==> config.mk <==
export PLATFORM = ihp-sg13g2
export DESIGN_NAME = decode_pipe
export DESIGN_NICKNAME = d
export VERILOG_FILES = /design/src/rtl/decode_pipe_pkg.sv /design/src/rtl/decode_pipe_core.sv /design/src/rtl/decode_pipe.sv
export SDC_FILE = /design/constraint.sdc
export NUM_CORES = 1
export LEC_CHECK = 0
export BUFFER_PORTS_ARGS = -buffer_cell sg13g2_buf_2
export CELL_PAD_IN_SITES_DETAIL_PLACEMENT = 2
export CELL_PAD_IN_SITES_GLOBAL_PLACEMENT = 2
export CORE_AREA = 18 18 290 185
export CTS_CLUSTER_DIAMETER = 50
export CTS_CLUSTER_SIZE = 4
export DETAILED_ROUTE_END_ITERATION = 8
export DIE_AREA = 0 0 308 203
export PLACE_DENSITY = 0.91
export SLEW_MARGIN = 20
export SYNTH_ARGS = -nofsm -noshare
export SYNTH_HDL_FRONTEND = slang
export SYNTH_SLANG_ARGS = --single-unit
export TNS_END_PERCENT = 100
==> constraint.sdc <==
create_clock -name clk -period 2.5 [get_ports clk]
set_clock_uncertainty 0.1 [all_clocks]
set_input_delay 0.5 -clock clk [delete_from_list [all_inputs] [get_ports clk]]
set_output_delay 0.5 -clock clk [all_outputs]
set_load 0.02 [all_outputs]
==> src/rtl/decode_pipe_pkg.sv <==
// Shared types for the decode pipe: control bundle, opcode constants, ALU op encodings.
package decode_pipe_pkg;

  typedef logic [31:0] word;
  typedef logic [4:0]  reg_index;

  localparam logic [6:0] OPC_LOAD   = 7'b0000011;
  localparam logic [6:0] OPC_OP_IMM = 7'b0010011;
  localparam logic [6:0] OPC_AUIPC  = 7'b0010111;
  localparam logic [6:0] OPC_STORE  = 7'b0100011;
  localparam logic [6:0] OPC_OP     = 7'b0110011;
  localparam logic [6:0] OPC_LUI    = 7'b0110111;
  localparam logic [6:0] OPC_BRANCH = 7'b1100011;
  localparam logic [6:0] OPC_JALR   = 7'b1100111;
  localparam logic [6:0] OPC_JAL    = 7'b1101111;

  typedef enum logic [4:0] {
    OP_ALU_ADD, OP_ALU_SUB, OP_ALU_SLL, OP_ALU_SLT, OP_ALU_SLTU, OP_ALU_XOR,
    OP_ALU_SRL, OP_ALU_SRA, OP_ALU_OR, OP_ALU_AND, OP_ALU_PASS_B,
    OP_ALU_MUL, OP_ALU_MULH, OP_ALU_MULHSU, OP_ALU_MULHU,
    OP_ALU_DIV, OP_ALU_DIVU, OP_ALU_REM, OP_ALU_REMU
  } alu_op_t;

  typedef enum logic {ALU_REG_OP, ALU_IMM_OP} alu_src_t;
  typedef enum logic {ALU_A_REG, ALU_A_PC} alu_a_t;
  typedef enum logic [1:0] {MEM_SKIP_OP, MEM_LOAD_OP, MEM_STORE_OP} mem_op_t;
  typedef enum logic [1:0] {NO_REG_DATA, REG_ALU_DATA, REG_MEM_DATA, REG_PC4_DATA} reg_file_op_t;

  // funct3 carries access width for loads/stores and the condition for branches
  typedef struct packed {
    alu_op_t      alu_op;
    alu_a_t       alu_a;
    alu_src_t     alu_src;
    mem_op_t      mem_op;
    logic [2:0]   funct3;
    reg_file_op_t reg_file_op;
    logic         branch;
    logic         jump;
  } control_signals_t;

  localparam control_signals_t CTRL_DEFAULT = '{
    alu_op: OP_ALU_ADD, alu_a: ALU_A_REG, alu_src: ALU_REG_OP, mem_op: MEM_SKIP_OP,
    funct3: 3'b000, reg_file_op: NO_REG_DATA, branch: 1'b0, jump: 1'b0};

  function automatic alu_op_t alu_base_op(input logic [2:0] f3, input logic alt);
    case (f3)
      3'b000:  return alt ? OP_ALU_SUB : OP_ALU_ADD;
      3'b001:  return OP_ALU_SLL;
      3'b010:  return OP_ALU_SLT;
      3'b011:  return OP_ALU_SLTU;
      3'b100:  return OP_ALU_XOR;
      3'b101:  return alt ? OP_ALU_SRA : OP_ALU_SRL;
      3'b110:  return OP_ALU_OR;
      default: return OP_ALU_AND;
    endcase
  endfunction

  function automatic alu_op_t alu_m_op(input logic [2:0] f3);
    case (f3)
      3'b000:  return OP_ALU_MUL;
      3'b001:  return OP_ALU_MULH;
      3'b010:  return OP_ALU_MULHSU;
      3'b011:  return OP_ALU_MULHU;
      3'b100:  return OP_ALU_DIV;
      3'b101:  return OP_ALU_DIVU;
      3'b110:  return OP_ALU_REM;
      default: return OP_ALU_REMU;
    endcase
  endfunction

endpackage

==> src/rtl/decode_pipe_core.sv <==
// Combinational RV32/64 base (+ optional M) instruction decoder.
module decode_core
  import decode_pipe_pkg::*;
#(
  parameter int XLEN     = 32,
  parameter bit ENABLE_M = 1'b0
) (
  input  logic [31:0]      instr,
  output control_signals_t ctrl,
  output reg_index         rs1_idx,
  output reg_index         rs2_idx,
  output reg_index         rd_idx,
  output logic [XLEN-1:0]  imm,
  output logic             illegal
);

  logic [6:0] opc, f7;
  logic [2:0] f3;
  logic [XLEN-1:0] imm_i, imm_s, imm_b, imm_u, imm_j;
  logic shamt_ok;
  logic bad;
  control_signals_t c;

  assign opc     = instr[6:0];
  assign f3      = instr[14:12];
  assign f7      = instr[31:25];
  assign rs1_idx = instr[19:15];
  assign rs2_idx = instr[24:20];
  assign rd_idx  = instr[11:7];

  assign imm_i = {{(XLEN-11){instr[31]}}, instr[30:20]};
  assign imm_s = {{(XLEN-11){instr[31]}}, instr[30:25], instr[11:7]};
  assign imm_b = {{(XLEN-12){instr[31]}}, instr[7], instr[30:25], instr[11:8], 1'b0};
  assign imm_u = {{(XLEN-31){instr[31]}}, instr[30:12], 12'b0};
  assign imm_j = {{(XLEN-20){instr[31]}}, instr[19:12], instr[20], instr[30:21], 1'b0};

  // RV64 shifts take a 6-bit shamt, leaving one fewer qualifier bit
  assign shamt_ok = (XLEN == 64) ? (instr[31:26] == 6'b000000 || instr[31:26] == 6'b010000)
                                 : (f7 == 7'b0000000 || f7 == 7'b0100000);

  always_comb begin
    c   = CTRL_DEFAULT;
    bad = 1'b0;
    imm = '0;
    case (opc)
      OPC_OP: begin
        c.reg_file_op = REG_ALU_DATA;
        if (f7 == 7'b0000000)                                   c.alu_op = alu_base_op(f3, 1'b0);
        else if (f7 == 7'b0100000 && (f3 == 3'b000 || f3 == 3'b101)) c.alu_op = alu_base_op(f3, 1'b1);
        else if (f7 == 7'b0000001 && ENABLE_M)                  c.alu_op = alu_m_op(f3);
        else                                                    bad = 1'b1;
      end
      OPC_OP_IMM: begin
        c.alu_src = ALU_IMM_OP; c.reg_file_op = REG_ALU_DATA; imm = imm_i;
        if (f3 == 3'b001 || f3 == 3'b101) begin
          c.alu_op = alu_base_op(f3, instr[30]);
          bad      = !shamt_ok;
        end else begin
          c.alu_op = alu_base_op(f3, 1'b0);
        end
      end
      OPC_LOAD: begin
        c.alu_src = ALU_IMM_OP; c.mem_op = MEM_LOAD_OP; c.funct3 = f3;
        c.reg_file_op = REG_MEM_DATA; imm = imm_i;
      end
      OPC_STORE: begin
        c.alu_src = ALU_IMM_OP; c.mem_op = MEM_STORE_OP; c.funct3 = f3; imm = imm_s;
      end
      OPC_BRANCH: begin
        c.alu_op = OP_ALU_SUB; c.branch = 1'b1; c.funct3 = f3; imm = imm_b;
        bad = (f3 == 3'b010 || f3 == 3'b011);
      end
      OPC_JAL: begin
        c.alu_a = ALU_A_PC; c.alu_src = ALU_IMM_OP; c.jump = 1'b1;
        c.reg_file_op = REG_PC4_DATA; imm = imm_j;
      end
      OPC_JALR: begin
        c.alu_src = ALU_IMM_OP; c.jump = 1'b1; c.mem_op = MEM_SKIP_OP;
        c.reg_file_op = REG_PC4_DATA; imm = imm_i;
        bad = (f3 != 3'b000);
      end
      OPC_LUI: begin
        c.alu_op = OP_ALU_PASS_B; c.alu_src = ALU_IMM_OP; c.reg_file_op = REG_ALU_DATA; imm = imm_u;
      end
      OPC_AUIPC: begin
        c.alu_a = ALU_A_PC; c.alu_src = ALU_IMM_OP; c.reg_file_op = REG_ALU_DATA; imm = imm_u;
      end
      default: bad = 1'b1;
    endcase
    if (bad) begin
      c   = CTRL_DEFAULT;
      imm = '0;
    end else if (rd_idx == 5'd0) begin
      c.reg_file_op = NO_REG_DATA;
    end
  end

  assign ctrl    = c;
  assign illegal = bad;

endmodule

==> src/rtl/decode_pipe.sv <==
// Decode stage: decoder ahead of a 2-entry (output + skid) elastic buffer, plus illegal counter.
module decode_pipe
  import decode_pipe_pkg::*;
#(
  parameter int XLEN     = 32,
  parameter bit ENABLE_M = 1'b0,
  parameter int CNT_W    = 16
) (
  input  logic             clk,
  input  logic             rst_n,
  input  logic             flush,
  input  logic             in_valid,
  output logic             in_ready,
  input  logic [31:0]      in_instr,
  input  logic [XLEN-1:0]  in_pc,
  output logic             out_valid,
  input  logic             out_ready,
  output control_signals_t out_ctrl,
  output reg_index         out_rs1_idx,
  output reg_index         out_rs2_idx,
  output reg_index         out_rd_idx,
  output logic [XLEN-1:0]  out_imm,
  output logic [XLEN-1:0]  out_pc,
  output logic             out_illegal,
  output logic [CNT_W-1:0] illegal_cnt
);

  typedef struct packed {
    control_signals_t ctrl;
    reg_index         rs1;
    reg_index         rs2;
    reg_index         rd;
    logic [XLEN-1:0]  imm;
    logic [XLEN-1:0]  pc;
    logic             illegal;
  } entry_t;

  control_signals_t d_ctrl;
  reg_index         d_rs1, d_rs2, d_rd;
  logic [XLEN-1:0]  d_imm;
  logic             d_ill;
  entry_t           dec, out_q, skid_q;
  logic             out_vld, skid_vld, rdy_q;
  logic             accept, retire;
  logic [CNT_W-1:0] cnt;

  decode_core #(.XLEN(XLEN), .ENABLE_M(ENABLE_M)) u_core (
    .instr   (in_instr),
    .ctrl    (d_ctrl),
    .rs1_idx (d_rs1),
    .rs2_idx (d_rs2),
    .rd_idx  (d_rd),
    .imm     (d_imm),
    .illegal (d_ill)
  );

  assign dec    = '{ctrl: d_ctrl, rs1: d_rs1, rs2: d_rs2, rd: d_rd, imm: d_imm, pc: in_pc, illegal: d_ill};
  assign accept = in_valid && rdy_q;
  assign retire = out_vld && out_ready;

  // rdy_q tracks "skid empty" one edge late; it also stays low through reset
  always_ff @(posedge clk or negedge rst_n) begin
    if (!rst_n) begin
      out_vld  <= 1'b0;
      skid_vld <= 1'b0;
      rdy_q    <= 1'b0;
      out_q    <= '0;
      skid_q   <= '0;
    end else if (flush) begin
      out_vld  <= 1'b0;
      skid_vld <= 1'b0;
      rdy_q    <= 1'b1;
    end else if (retire || !out_vld) begin
      rdy_q <= 1'b1;
      if (skid_vld) begin
        out_q    <= skid_q;
        out_vld  <= 1'b1;
        skid_vld <= 1'b0;
      end else begin
        out_vld <= accept;
        if (accept) out_q <= dec;
      end
    end else if (accept) begin
      skid_q   <= dec;
      skid_vld <= 1'b1;
      rdy_q    <= 1'b0;
    end else begin
      rdy_q <= !skid_vld;
    end
  end

  always_ff @(posedge clk or negedge rst_n) begin
    if (!rst_n)
      cnt <= '0;
    else if (!flush && retire && out_q.illegal && cnt != '1)
      cnt <= cnt + CNT_W'(1);
  end

  assign in_ready    = rdy_q;
  assign out_valid   = out_vld;
  assign out_ctrl    = out_q.ctrl;
  assign out_rs1_idx = out_q.rs1;
  assign out_rs2_idx = out_q.rs2;
  assign out_rd_idx  = out_q.rd;
  assign out_imm     = out_q.imm;
  assign out_pc      = out_q.pc;
  assign out_illegal = out_q.illegal;
  assign illegal_cnt = cnt;

endmodule

# After elaboration in Yosys (flattened, before gate mapping)

Cells that the tools add are included.

Register bits: 211
Latch bits: 0
RAM bits: 0
Bits in read-only memories: 0
Word-level logic and storage cells: 121
Memories kept: 0

Add/sub/neg operators: 1
$mul: 0
Divide/modulo/power cells: 0
$lt $le $gt $ge: 0
Equal/unequal tests: 17
Shift operators: 0
Multiplexer cells: 37
Bitwise logic cells: 2
Reductions and logical operators: 32

Operators by type and width:

| cell                    | number |
|---|---|
| $mux W96                | 2 |
| $pmux W32 S5            | 1 |
| $pmux W4 S7             | 2 |
| $pmux W5 S7             | 1 |
| $mux W32                | 1 |
| $eq A7 B6 Y1 const B    | 4 |
| $eq A7 B7 Y1 const B    | 3 |
| $pmux W5 S4             | 1 |
| $mux W1                 | 18 |
| $add A16 B1 Y16 const B | 1 |
| $ne A16 B16 Y1 const B  | 1 |
| $mux W5                 | 3 |
| $eq A7 B5 Y1 const B    | 2 |
| $mux W12                | 1 |
| $eq A3 B3 Y1 const B    | 3 |
| $eq A7 B2 Y1 const B    | 1 |
| $logic_not A7 Y1        | 1 |
| $reduce_or A7 Y1        | 1 |
| $eq A3 B2 Y1 const B    | 2 |
| $logic_and A1 B1 Y1     | 6 |
| $mux W2                 | 3 |
| $pmux W2 S3             | 1 |
| $reduce_and A3 Y1       | 2 |
| $reduce_bool A3 Y1      | 2 |
| 14 further kinds        | 26 |

# Depth between registers and ports, before layout

Gate-level depths: netlist (run 1).

Depth after elaboration: 9
Depth in mapped cells: 9
Gate-level depth less buffers: 6

# Hierarchy

From an unflattened synthesis (run 1), not the netlist that was laid out.

Cell total of the unflattened synthesis: 1,010
Area total of the unflattened synthesis: 18,332.3 um^2

Modules (own cells, without submodules):

| module      | instances | cells each | area each (um^2) | sequential area each (um^2) |
|---|---|---|---|---|
| decode_pipe | 1         | 814        | 16,521.9         | 10,336.6 |
| decode_core | 1         | 196        | 1,810.4          | 0.0 |

# Least setup slack after synthesis (run 1)

OpenSTA, ideal clock, no wires.

Kind: input -> register
Start point: in in_instr[3]
End point: reg out_q (netlist bit out_imm[10])
Setup time: 0.117 ns
Arrival time: 1.465 ns
Data required time: 2.283 ns
Slack: 0.819 ns
Stages: 9
Cell sequence: buf_4 -> or2_1 -> buf_2 -> nor3_2 -> a21o_1 -> nor4_1 -> and3_1 -> buf_2 -> a21o_1

Word-level cells in the longest chain between the ends: 6
Elaborated cells on any way between the ends: 17
Those cells by class: eq/ne (9); mux (5); reduce/logical (3)

RTL lines:

| what                                                     | line                   | RTL |
|---|---|---|
| from (decl)                                              | decode_pipe.sv:14      | `input logic [31:0] in_instr,` |
| $eq A7 B6 Y1, or another cell as far along               | decode_pipe_core.sv:45 | `case (opc)` |
| $reduce_or A5 Y1 (no line), or another cell as far along | n/a                    |  |
| $pmux W1 S5 or $pmux W32 S5 (tied branches)              | decode_pipe_core.sv:45 |  |
| $mux W32 *                                               | decode_pipe_core.sv:90 | `if (bad) begin` |
| $mux W96 *                                               | decode_pipe.sv:81      | `if (accept) out_q <= dec;` |
| $mux W96 *                                               | decode_pipe.sv:75      | `if (skid_vld) begin` |
| to (signal assigned)                                     | decode_pipe.sv:76      | `out_q <= skid_q;` |
| to (decl)                                                | decode_pipe.sv:42      | `entry_t dec, out_q, skid_q;` |

Every way passes the cells marked *; elsewhere a longest branch is shown, timed or not. The select of a mux whose other input is x is not followed.
A chain may end at the register's enable or synchronous reset.

# Final worst setup path (run 1)

Start point: in in_instr[13]
End point: reg out_q (netlist bit out_imm[29])

Word-level cells in the longest chain between the ends: 9
Elaborated cells on any way between the ends: 17
Those cells by class: eq/ne (4); mux (7); reduce/logical (6)

RTL lines:

| what                                             | line                                           | RTL |
|---|---|---|
| $eq A3 B3 Y1 or $logic_not A3 Y1 (tied branches) | decode_pipe_core.sv:49, decode_pipe_core.sv:55 |  |
| $logic_or A1 B1 Y1                               | decode_pipe_core.sv:49                         | `else if (f7 == 7'b0100000 && (f3 == 3'b000 \|\| f3 == 3'b101)) c.alu_op = alu_base_op(f3, 1'b1);` |
| $logic_and A1 B1 Y1                              | decode_pipe_core.sv:49                         |  |
| $mux W1                                          | decode_pipe_core.sv:49                         |  |
| $mux W1                                          | decode_pipe_core.sv:48                         | `if (f7 == 7'b0000000) c.alu_op = alu_base_op(f3, 1'b0);` |
| $pmux W1 S5 *                                    | decode_pipe_core.sv:45                         |  |
| $mux W32 *                                       | decode_pipe_core.sv:90                         |  |
| $mux W96 *                                       | decode_pipe.sv:81                              |  |
| $mux W96 *                                       | decode_pipe.sv:75                              |  |

Marked as above.

==> metrics, run 1 <==
kind of path behind the tightest hold check reg2reg; final setup violation count 0; headroom to the max-slew limit ~83%; Seq/Total Area, Yosys between 50% and 60%; cell count after placement ~1200; Setup Buffers After CTS 0; antenna violations before repair 0; antenna cells 0; CP Launch Point in_instr[13]; leak pwr approximately 1.5 uW; remaining antenna violation count 0; number of stages on the worst hold path 2; number of tapcells 0; number of cell instances on the worst register-to-register path 7; Critical Path Sink out_imm[29]$_DFFE_PN0P_; number of buffers created by CTS just over 60; overall track demand over capacity in global routing about a tenth; synth unique cells 34; IR drop worst, VDD 10.5 mV; worst setup slack after placement 0.234 ns; clock latency reported for the late side of the worst-skew pair 0.33 ns; Metal3 WL post-DR roughly 21000 um; area occupied by multi-input gates ~6600 um2; drt wl/cell about 37 um; RR Startpoint skid_vld$_DFFE_PN0P_; largest net degree at the start of global routing 9; Largest stage delay, worst path 0.25 ns; number of max-fanout violations in the final report 0; number of fill cells in the layout approximately 2600; Synth Register Bits 209; final period utilization about four fifths; First DRT Iteration DRCs ~260; post-synthesis cell count approximately 980; Metal2 layer wirelength in the final routing ~26000 um; Post-DP HPWL roughly 36000 um; final standard cell count with taps included and fillers excluded between 1000 and 1500; achievable frequency 497 MHz; final setup slack of the worst path 0.489 ns; worst slew pin tran 0.417 ns; total grt overflow 0; hold buffer count at CTS 0; Mapped Area 17600 um2; P&R area growth vs syn 27.7%; setup TNS 0 ns; count of standard-cell rows 43; fraction of final layout cells sized beyond drive strength 1 21.5%; Avg Vias per Cell about 6.4; floorplan die area about 63000 um2; flop-to-flop setup slack 0.53 ns; net count after synthesis approximately 1000; WP data arrival 2.11 ns; result of the run complete, no violations; Final Net Count between 1000 and 1500; most used cell, CP sg13g2_buf_1; list of cells traversed by the critical path buf_2 > buf_1 > nor2b_1 > nand4_1 > a21oi_1 > nor4_1 > nor2_1 > buf_1 > a22oi_1; minimum clock period after layout a little over 2 ns; critical path required time 2.60 ns; overall routed net length between 40000 and 50000 um; endpoint of the lowest-slack register-to-register path out_imm[29]$_DFFE_PN0P_; Cell Pwr Density just under 500 nW/um2; number of I/O port buffers about 180; FF/Latch Area ~10000 um2; Routed Metal4 length a little over 500 um; Hold Violations, Final 0; mean instance size in the synthesized netlist 18.0 um2; vias in the first global route 9239; Setup CP Type in2reg; Clock transition at path regs 0.02 ns; uppermost metal layer occupied by signal nets Metal5; clock sink total between 200 and 250; residual DRC count 0; number of cells upsized or downsized after cts 0; setup repair after global routing missed its margin false; number of detailed-route iterations in the first pass 4; global placement routability congestion about 0.5; core box area 44200 um2; final hold slack 0.181 ns; worst-case clock buffer depth 3; chip width between 300 and 400 um; Initial Utilization roughly 40%; kind of end point of the critical path flip-flop; H-tree level count 3; highest fanout seen on the critical path 8; Synthesis Warnings 1; clock tree from TritonCTS built; die span in y approximately 200 um; wire length of the first global-routing pass 71600 um; Design Power between 10000 and 15000 uW; total vias in the final route ~8300; MaxCap Viol Count 0; Worst Setup Start Kind input pin; Boundary Pins ~180; Max stage delay cell, worst path sg13g2_buf_1; cell chosen for the clock root sg13g2_buf_8; number of max-slew violations in the final report 0
metal layers:
layer / track usage, % / vias up
Metal1: - / 4173
Metal2: 23.8 / 3998
Metal3: 16.0 / 89
Metal4: 0 / 2
Metal5: 0 / -
flip-flops by register name, indices dropped and copies added, names as in the netlist:
| name | count |
|---|---|
| out_rd_idx | 5 |
| out_rs1_idx | 5 |
| illegal_cnt | 16 |
| out_rs2_idx | 5 |
| out_ctrl | 15 |
| out_pc | 32 |
| out_illegal | 1 |
| skid_vld | 1 |
| skid_q | 95 |
| in_ready | 1 |
| out_imm | 32 |
| out_valid | 1 |
worst min path at each step:
stage               slack [ns]                   endpoint                 startpoint
detailed placement        0.18  out_rd_idx[3]$_DFFE_PN0P_  out_rd_idx[3]$_DFFE_PN0P_
floorplan                 0.16     skid_q[64]$_DFFE_PN0P_     skid_q[64]$_DFFE_PN0P_
finish                    0.18      out_pc[6]$_DFFE_PN0P_      out_pc[6]$_DFFE_PN0P_
global placement          0.17     skid_q[81]$_DFFE_PN0P_     skid_q[81]$_DFFE_PN0P_
CTS                       0.18     out_pc[28]$_DFFE_PN0P_     out_pc[28]$_DFFE_PN0P_
global route              0.19  out_rd_idx[3]$_DFFE_PN0P_  out_rd_idx[3]$_DFFE_PN0P_
kinds of logic after synthesis:
| family | share of synthesized area, % |
|---|---|
| buffers and inverters | 4.51 |
| other | 0.0412 |
| AOI/OAI and AO/OA | 15.9 |
| muxes | 5.05 |
| xor gates and xnor gates | 1.15 |
| DFF | 58.2 |
| and+or+nand+nor | 15.2 |
worst max-delay path: cells and delay by family:
family                 cells  cell delay [ns]
AND/OR/NAND/NOR            4             0.74
buffers and inverters      3             0.50
AO/OA/AOI/OAI              2             0.36
stage by stage:
stage                     util (%)  instance area [um2]
after CTS                     50.9                22500
after floorplan                  -                17600
after global placement        44.7                19700
final                         50.9                22500
after global routing          50.9                22500
after detailed placement      44.7                19700
placed cells by master, fill, tap and decap left out:
cell	instances
sg13g2_nor2_2	1
sg13g2_nand3b_1	1
sg13g2_and4_1	2
sg13g2_a21oi_1	95
sg13g2_nor4_1	7
sg13g2_nor2b_1	8
sg13g2_nor3_1	7
sg13g2_nand2_2	1
sg13g2_buf_16	56
sg13g2_nor2b_2	1
sg13g2_nand3_1	17
sg13g2_buf_1	117
sg13g2_nor4_2	4
sg13g2_dfrbpq_1	209
sg13g2_buf_2	196
sg13g2_nor2_1	16
sg13g2_or3_1	1
sg13g2_tielo	1
sg13g2_and3_1	16
sg13g2_mux2_1	49
sg13g2_nand2_1	136
sg13g2_or2_1	2
sg13g2_inv_1	39
sg13g2_buf_4	1
sg13g2_buf_8	12
sg13g2_and2_1	62
sg13g2_nor3_2	4
sg13g2_a22oi_1	40
sg13g2_a221oi_1	3
sg13g2_xnor2_1	10
sg13g2_nand4_1	6
sg13g2_o21ai_1	130
sg13g2_nand2b_1	12
sg13g2_a21oi_2	1
sg13g2_a21o_1	21
sg13g2_xor2_1	4
report_power, final:
part / switching (uW) / internal (uW)
clock: 1360 / 3490
sequential: 189 / 5150
combinational: 530 / 378
synthesized netlist by cell type (all sizes together):
cell type | instances | area, um2
a21oi | 96 | 876
and2 | 62 | 562
nor4 | 11 | 163
buf | 76 | 599
nor2 | 17 | 127
or2 | 2 | 18.1
xnor2 | 10 | 145
nor3 | 11 | 129
nand4 | 6 | 65.3
dfrbpq | 209 | 10200
or3 | 1 | 12.7
nand2b | 12 | 109
a22oi | 40 | 434
and3 | 16 | 203
nor2b | 9 | 85.3
and4 | 2 | 29.0
inv | 36 | 196
nand3b | 1 | 12.7
xor2 | 4 | 58.1
nand3 | 17 | 154
nand2 | 137 | 998
tielo | 1 | 7.26
a221oi | 3 | 43.5
o21ai | 130 | 1180
a21o | 21 | 267
mux2 | 49 | 889
layout make-up:
class | instances | area share, %
clock buffer | 65 | 12.2
clock inverter | 3 | 0.0726
tie | 1 | 0.0323
sequential | 209 | 45.5
timing repair buffer | 317 | 12.1
multi-input combinational | 657 | 29.2
inverter | 36 | 0.871
Note: power is estimated with default switching activity, not from simulation.
==> run 2: changes to the inputs <==
CORE_AREA = 18 18 297 189   (was 18 18 290 185)
DIE_AREA = 0 0 315 207   (was 0 0 308 203)
PLACE_DENSITY = 0.88   (was 0.91)
clock period = 2.1 ns   (was 2.5 ns; I/O delays follow)
==> run 2 against run 1 <==
Total power up 23%. Largest power group unchanged. Via count up 1.4%. Critical path depth unchanged. Utilization down 2.9 points. Critical endpoint is now out_imm[4]$_DFFE_PN0P_. Register-to-register slack worse by 0.04 ns. Critical path type unchanged. Highest routed layer is now Metal4. Sequential power up 19%. Global-route usage about the same.
==> metrics, run 2 (same netlist as run 1, synthesis figures left out) <==
result of the run complete, no violations (unchanged); Setup CP Type in2reg (unchanged); flop-to-flop setup slack 0.49 ns (was 0.53 ns); kind of path behind the tightest hold check reg2reg (unchanged); Worst Min Path Start out_pc[21]$_DFFE_PN0P_ (was out_pc[6]$_DFFE_PN0P_); Setup Buffers After CTS 0 (unchanged); final standard cell count with taps included and fillers excluded 1300 (was 1288); Avg Vias per Cell 6.44 (was 6.41); MaxCap Viol Count 0 (unchanged); number of tapcells 0 (unchanged); final setup violation count 0 (unchanged); Largest stage delay, worst path 0.22 ns (was 0.25 ns); Max stage delay cell, worst path sg13g2_nand3_1 (was sg13g2_buf_1); most frequent cells in the layout 209 x sg13g2_dfrbpq_1, 194 x sg13g2_buf_2, 136 x sg13g2_nand2_1 (was 209 x sg13g2_dfrbpq_1, 196 x sg13g2_buf_2, 136 x sg13g2_nand2_1); number of detailed-route iterations in the first pass 4 (unchanged); number of I/O port buffers 181 (unchanged); number of cells upsized or downsized after cts 0 (unchanged); overall track demand over capacity in global routing 9.82% (was 9.78%); wire length of the first global-routing pass 74100 um (was 71600 um); Post-DP HPWL 36000 um (was 35800 um); residual DRC count 0 (unchanged); final hold slack 0.179 ns (was 0.181 ns); Initial Utilization 37.2% (was 39.9%); number of cell instances on the worst register-to-register path 7 (unchanged); floorplan die area 65200 um2 (was 62500 um2); H-tree level count 3 (unchanged); Worst Setup Start Kind input pin (unchanged); Boundary Pins 183 (unchanged); number of max-fanout violations in the final report 0 (unchanged); most common cell after layout, fill and taps aside sg13g2_dfrbpq_1 (unchanged); list of cells traversed by the critical path buf_2 > nand3_1 > nor4_2 > a221oi_1 > nor4_2 > buf_2 > buf_1 > nand2b_1 > o21ai_1 (was buf_2 > buf_1 > nor2b_1 > nand4_1 > a21oi_1 > nor4_1 > nor2_1 > buf_1 > a22oi_1); WP data arrival 1.74 ns (was 2.11 ns); register containing the most flip-flops in the final layout skid_q (unchanged); number of stages on the worst hold path 2 (unchanged); antenna cells 0 (unchanged); headroom to the max-slew limit 87.4% (was 83.3%); setup TNS 0 ns (unchanged); minimum clock period after layout 1.71 ns; IR drop worst, VDD 26.2 mV (was 10.5 mV); drt wl/cell 37.9 um (was 36.8 um); critical path required time 2.13 ns (was 2.60 ns); clock latency reported for the late side of the worst-skew pair 0.27 ns (was 0.33 ns); global placement routability congestion 0.483 (was 0.504); die span in y 207 um (was 203 um); count of standard-cell rows 45 (was 43); P&R area growth vs syn 29.3% (was 27.7%); flip-flop count of the largest register, all copies and words added 95 (unchanged); Hold EP out_pc[21]$_DFFE_PN0P_ (was out_pc[6]$_DFFE_PN0P_); First DRT Iteration DRCs 378 (was 256); total grt overflow 0 (unchanged); cell chosen for the clock root sg13g2_buf_16 (was sg13g2_buf_8); remaining antenna violation count 0 (unchanged); cell count after placement 1233 (was 1220); Clock transition at path regs 0.02 ns (about the same); achievable frequency a little under 600 MHz; RR Startpoint skid_vld$_DFFE_PN0P_ (unchanged); hold buffer count at CTS 0 (unchanged); chip width 315 um (was 308 um); fraction of final layout cells sized beyond drive strength 1 21.2% (was 21.5%); worst-case clock buffer depth 3 (unchanged); final period utilization around 81%; total vias in the final route 8374 (was 8262); final core utilization 48.0% (was 50.9%); critical path's top delay family simple AND/OR/NAND/NOR gates (unchanged); number of max-slew violations in the final report 0 (unchanged); antenna violations before repair 0 (unchanged); core box area 47400 um2 (was 44200 um2); kind of end point of the critical path flip-flop (unchanged); highest fanout seen on the critical path 7 (was 8); buffers and inverters on the worst path 3 (unchanged); overall routed net length 49300 um (was 47400 um); vias in the first global route 9482 (was 9239); setup repair after global routing missed its margin false (unchanged); number of buffers created by CTS 62 (unchanged); Cell Pwr Density 598 nW/um2 (was 493 nW/um2); largest net degree at the start of global routing 9 (unchanged); endpoint of the lowest-slack register-to-register path out_pc[26]$_DFFE_PN0P_ (was out_imm[29]$_DFFE_PN0P_); worst slew pin tran 0.315 ns (was 0.417 ns); Final Net Count 1366 (was 1353); clock sink total 209 (unchanged); leak pwr 1.69 uW (was 1.51 uW); clock tree from TritonCTS built (unchanged); Hold Violations, Final 0 (unchanged)
-- run 2: report_power, final --
part	switching (uW)	internal (uW)	total, uW
registers	230	6140	6370
logic	650	452	1100
clock network	1660	4480	6140
-- run 2: final cells by class --
cell class,count,area [um2]
Sequential cell,209,10200
Fill cell,2934,24600
Tie cell,1,7.26
Multi-Input combinational cell,657,6560
Inverter,36,196
Clock inverter,2,12.7
Timing Repair Buffer,330,2790
Clock buffer,65,2950
-- run 2: how the worst max path moves through the flow --
stage	to	slack [ns]	cells after the start	from
floorplan	out_imm[10]$_DFFE_PN0P_	0.50	9	in_instr[3]
global placement	out_imm[18]$_DFFE_PN0P_	0.20	8	in_instr[6]
detailed placement	out_imm[27]$_DFFE_PN0P_	0.14	9	in_instr[6]
CTS	out_imm[4]$_DFFE_PN0P_	0.42	9	in_instr[2]
global route	out_imm[26]$_DFFE_PN0P_	0.31	9	in_instr[6]
finish	out_imm[4]$_DFFE_PN0P_	0.39	9	in_instr[2]
-- run 2: through the flow --
stage               area [um2]  power [uW]  setup WS (ns)
floorplan                17600        6900          0.499
global placement         19800        7420          0.201
detailed placement       19800        7490          0.138
CTS                      22800       13700          0.418
global route             22800       14000          0.305
finish                   22800       13600          0.390
-- run 2: per-layer routing --
metal	wire, um	vias up	track usage (%)
Metal2	27000	4088	24.4
Metal5	0	-	0
Metal3	21600	100	15.7
Metal1	-	4186	-
Metal4	708	0	0.154
-- run 2: worst min-delay path, delay by kind of cell (launching register included) --
family / cells / cell delay, ns
DFF: 1 / 0.17
AOI/OAI and AO/OA: 1 / 0.04
and+or+nand+nor: 1 / 0.04
==> run 3: changes to the inputs <==
clock period = 1.6 ns   (was 2.1 ns; I/O delays follow)
==> run 3 against run 2 <==
Hold slack worse by 0.048 ns. Sequential share of layout area shrank 1.4 points. Flip-flop and latch count unchanged. Via count grew 5.6%. Utilization rose by 1.5 points. Design area rose by 3.1%. Wire length up 5.0%. Total power grew 32%. Combinational power up 38%. Die area unchanged. Critical path type unchanged. Largest power group unchanged.
==> metrics, run 3 (same netlist as run 1, synthesis figures left out) <==
result of the run complete, no violations (unchanged); Hold EP out_valid$_DFFE_PN0P_ (was out_pc[21]$_DFFE_PN0P_); Metal3 global-route usage 16.0% (was 15.7%); residual DRC count 0 (unchanged); final standard cell count with taps included and fillers excluded 1350 (was 1300); final core utilization 49.5% (was 48.0%); fraction of final layout cells sized beyond drive strength 1 24.0% (was 21.2%); most common cell after layout, fill and taps aside sg13g2_buf_2 (was sg13g2_dfrbpq_1); leak pwr 1.67 uW (was 1.69 uW); MaxCap Viol Count 0 (unchanged); register containing the most flip-flops in the final layout skid_q (unchanged); cell count after placement 1281 (was 1233); Post-DP HPWL 37400 um (was 36000 um); Initial Utilization 37.2% (unchanged); Worst Setup Start Kind input pin (unchanged); highest fanout seen on the critical path 7 (unchanged); kind of path behind the tightest hold check in2reg (was reg2reg); WP data arrival 1.60 ns (was 1.74 ns); worst slew pin tran 0.304 ns (was 0.315 ns); cell chosen for the clock root sg13g2_buf_16 (unchanged); final period utilization slightly below 100%; critical path required time 1.63 ns (was 2.13 ns); Clock transition at path regs 0.02 ns (about the same); vias in the first global route 9590 (was 9482); number of max-fanout violations in the final report 0 (unchanged); headroom to the max-slew limit 87.9% (was 87.4%); clock latency reported for the late side of the worst-skew pair 0.28 ns (was 0.27 ns); overall routed net length 51800 um (was 49300 um); final setup violation count 0 (unchanged); drt wl/cell 38.3 um (was 37.9 um); Design Power 18000 uW (was 13600 uW); clock tree from TritonCTS built (unchanged); RR Startpoint illegal_cnt[0]$_DFFE_PN0P_ (was skid_vld$_DFFE_PN0P_); largest net degree at the start of global routing 9 (unchanged); total grt overflow 0 (unchanged); Setup CP Type in2reg (unchanged); Metal2 Track Usage GR 26.1% (was 24.4%); Boundary Pins 183 (unchanged); P&R area growth vs syn 33.3% (was 29.3%); count of standard-cell rows 45 (unchanged); number of tapcells 0 (unchanged); floorplan die area 65200 um2 (unchanged); die span in y 207 um (unchanged); number of buffers created by CTS 62 (unchanged); First DRT Iteration DRCs 404 (was 378); number of stages on the worst hold path 2 (unchanged); Avg Vias per Cell 6.55 (was 6.44); kind of end point of the critical path flip-flop (unchanged); hold buffer count at CTS 0 (unchanged); Hold Violations, Final 0 (unchanged); Final Net Count 1415 (was 1366); remaining antenna violation count 0 (unchanged); worst-case clock buffer depth 3 (unchanged); antenna cells 0 (unchanged); flop-to-flop setup slack 0.10 ns (was 0.49 ns); endpoint of the lowest-slack register-to-register path illegal_cnt[8]$_DFFE_PN0P_ (was out_pc[26]$_DFFE_PN0P_); overall track demand over capacity in global routing 10.3% (was 9.82%); core box area 47400 um2 (unchanged); number of cell instances on the worst register-to-register path 5 (was 7); wire length of the first global-routing pass 77200 um (was 74100 um); chip width 315 um (unchanged); flip-flop count of the largest register, all copies and words added 95 (unchanged); Metal4 Usage GRT 0.127% (was 0.154%); IR drop worst, VDD 39.5 mV (was 26.2 mV); H-tree level count 3 (unchanged); minimum clock period after layout between 1.5 and 2 ns; global placement routability congestion 0.483 (unchanged); number of fill cells in the layout 2863 (was 2934); achievable frequency between 600 and 700 MHz; worst setup slack after placement -0.227 ns (was 0.138 ns); antenna violations before repair 0 (unchanged); clock sink total 209 (unchanged); Worst Min Path Start flush (was out_pc[21]$_DFFE_PN0P_); number of I/O port buffers 181 (unchanged); total vias in the final route 8845 (was 8374); number of max-slew violations in the final report 0 (unchanged); setup TNS 0 ns (unchanged); number of detailed-route iterations in the first pass 5 (was 4); Cell Pwr Density 767 nW/um2 (was 598 nW/um2); final setup slack of the worst path 0.0306 ns (was 0.390 ns); most frequent cells in the layout 217 x sg13g2_buf_2, 209 x sg13g2_dfrbpq_1, 136 x sg13g2_nand2_1, 136 x sg13g2_buf_1, 130 x sg13g2_o21ai_1 (was 209 x sg13g2_dfrbpq_1, 194 x sg13g2_buf_2, 136 x sg13g2_nand2_1); busiest metal layer after global routing Metal2 (unchanged)
## run 3: timing repair
action,CTS,global route
setup endpoints to repair,0,37
setup buffers,0,1
gates resized for setup,0,4
## run 3: power by group
group | switching [uW] | internal [uW]
clock network | 2220 | 5880
logic | 880 | 639
registers | 311 | 8060
total | 3410 | 14600
## run 3: area by class of cell
class,count,area (um2),share of cell area (%)
multi-input combinational,657,6590,28.1
sequential,209,10200,43.6
timing repair buffer,379,3460,14.8
clock inverter,3,16.3,0.0696
clock buffer,65,2950,12.6
tie,1,7.26,0.0309
inverter,36,196,0.835
## run 3: worst max-delay path by stage
stage,slack [ns],startpoint,end,cells after the start
2_1_floorplan,0.1,in_instr[3],out_imm[10]$_DFFE_PN0P_,9
3_3_place_gp,-0.18,in_instr[31],out_imm[4]$_DFFE_PN0P_,9
3_5_place_dp,-0.23,in_instr[31],skid_q[44]$_DFFE_PN0P_,9
4_1_cts,0.02,in_instr[31],skid_q[44]$_DFFE_PN0P_,9
5_1_grt,-0.01,in_instr[4],out_imm[16]$_DFFE_PN0P_,9
6_report,0.03,in_instr[4],out_imm[16]$_DFFE_PN0P_,9
## run 3: stage by stage
step	hold slack [ns]	cell area (um2)
CTS	0.0948	23400
floorplan	0.161	17600
detailed placement	0.175	20500
finish	0.131	23500
global route	0.107	23500
global placement	0.170	20500
## run 3: per-layer routing
metal | vias to the layer above | wire length [um]
Metal5 | - | 0
Metal4 | 0 | 1030
Metal1 | 4288 | -
Metal2 | 4405 | 28500
Metal3 | 152 | 22200
## run 3: worst max-delay path: stages
cell,delay [ns]
sg13g2_buf_2,0.07
sg13g2_nor2b_1,0.19
sg13g2_nand4_1,0.22
sg13g2_nor2_2,0.18
sg13g2_nor4_2,0.09
sg13g2_buf_1,0.10
sg13g2_buf_8,0.09
sg13g2_a21oi_2,0.18
sg13g2_a22oi_1,0.16
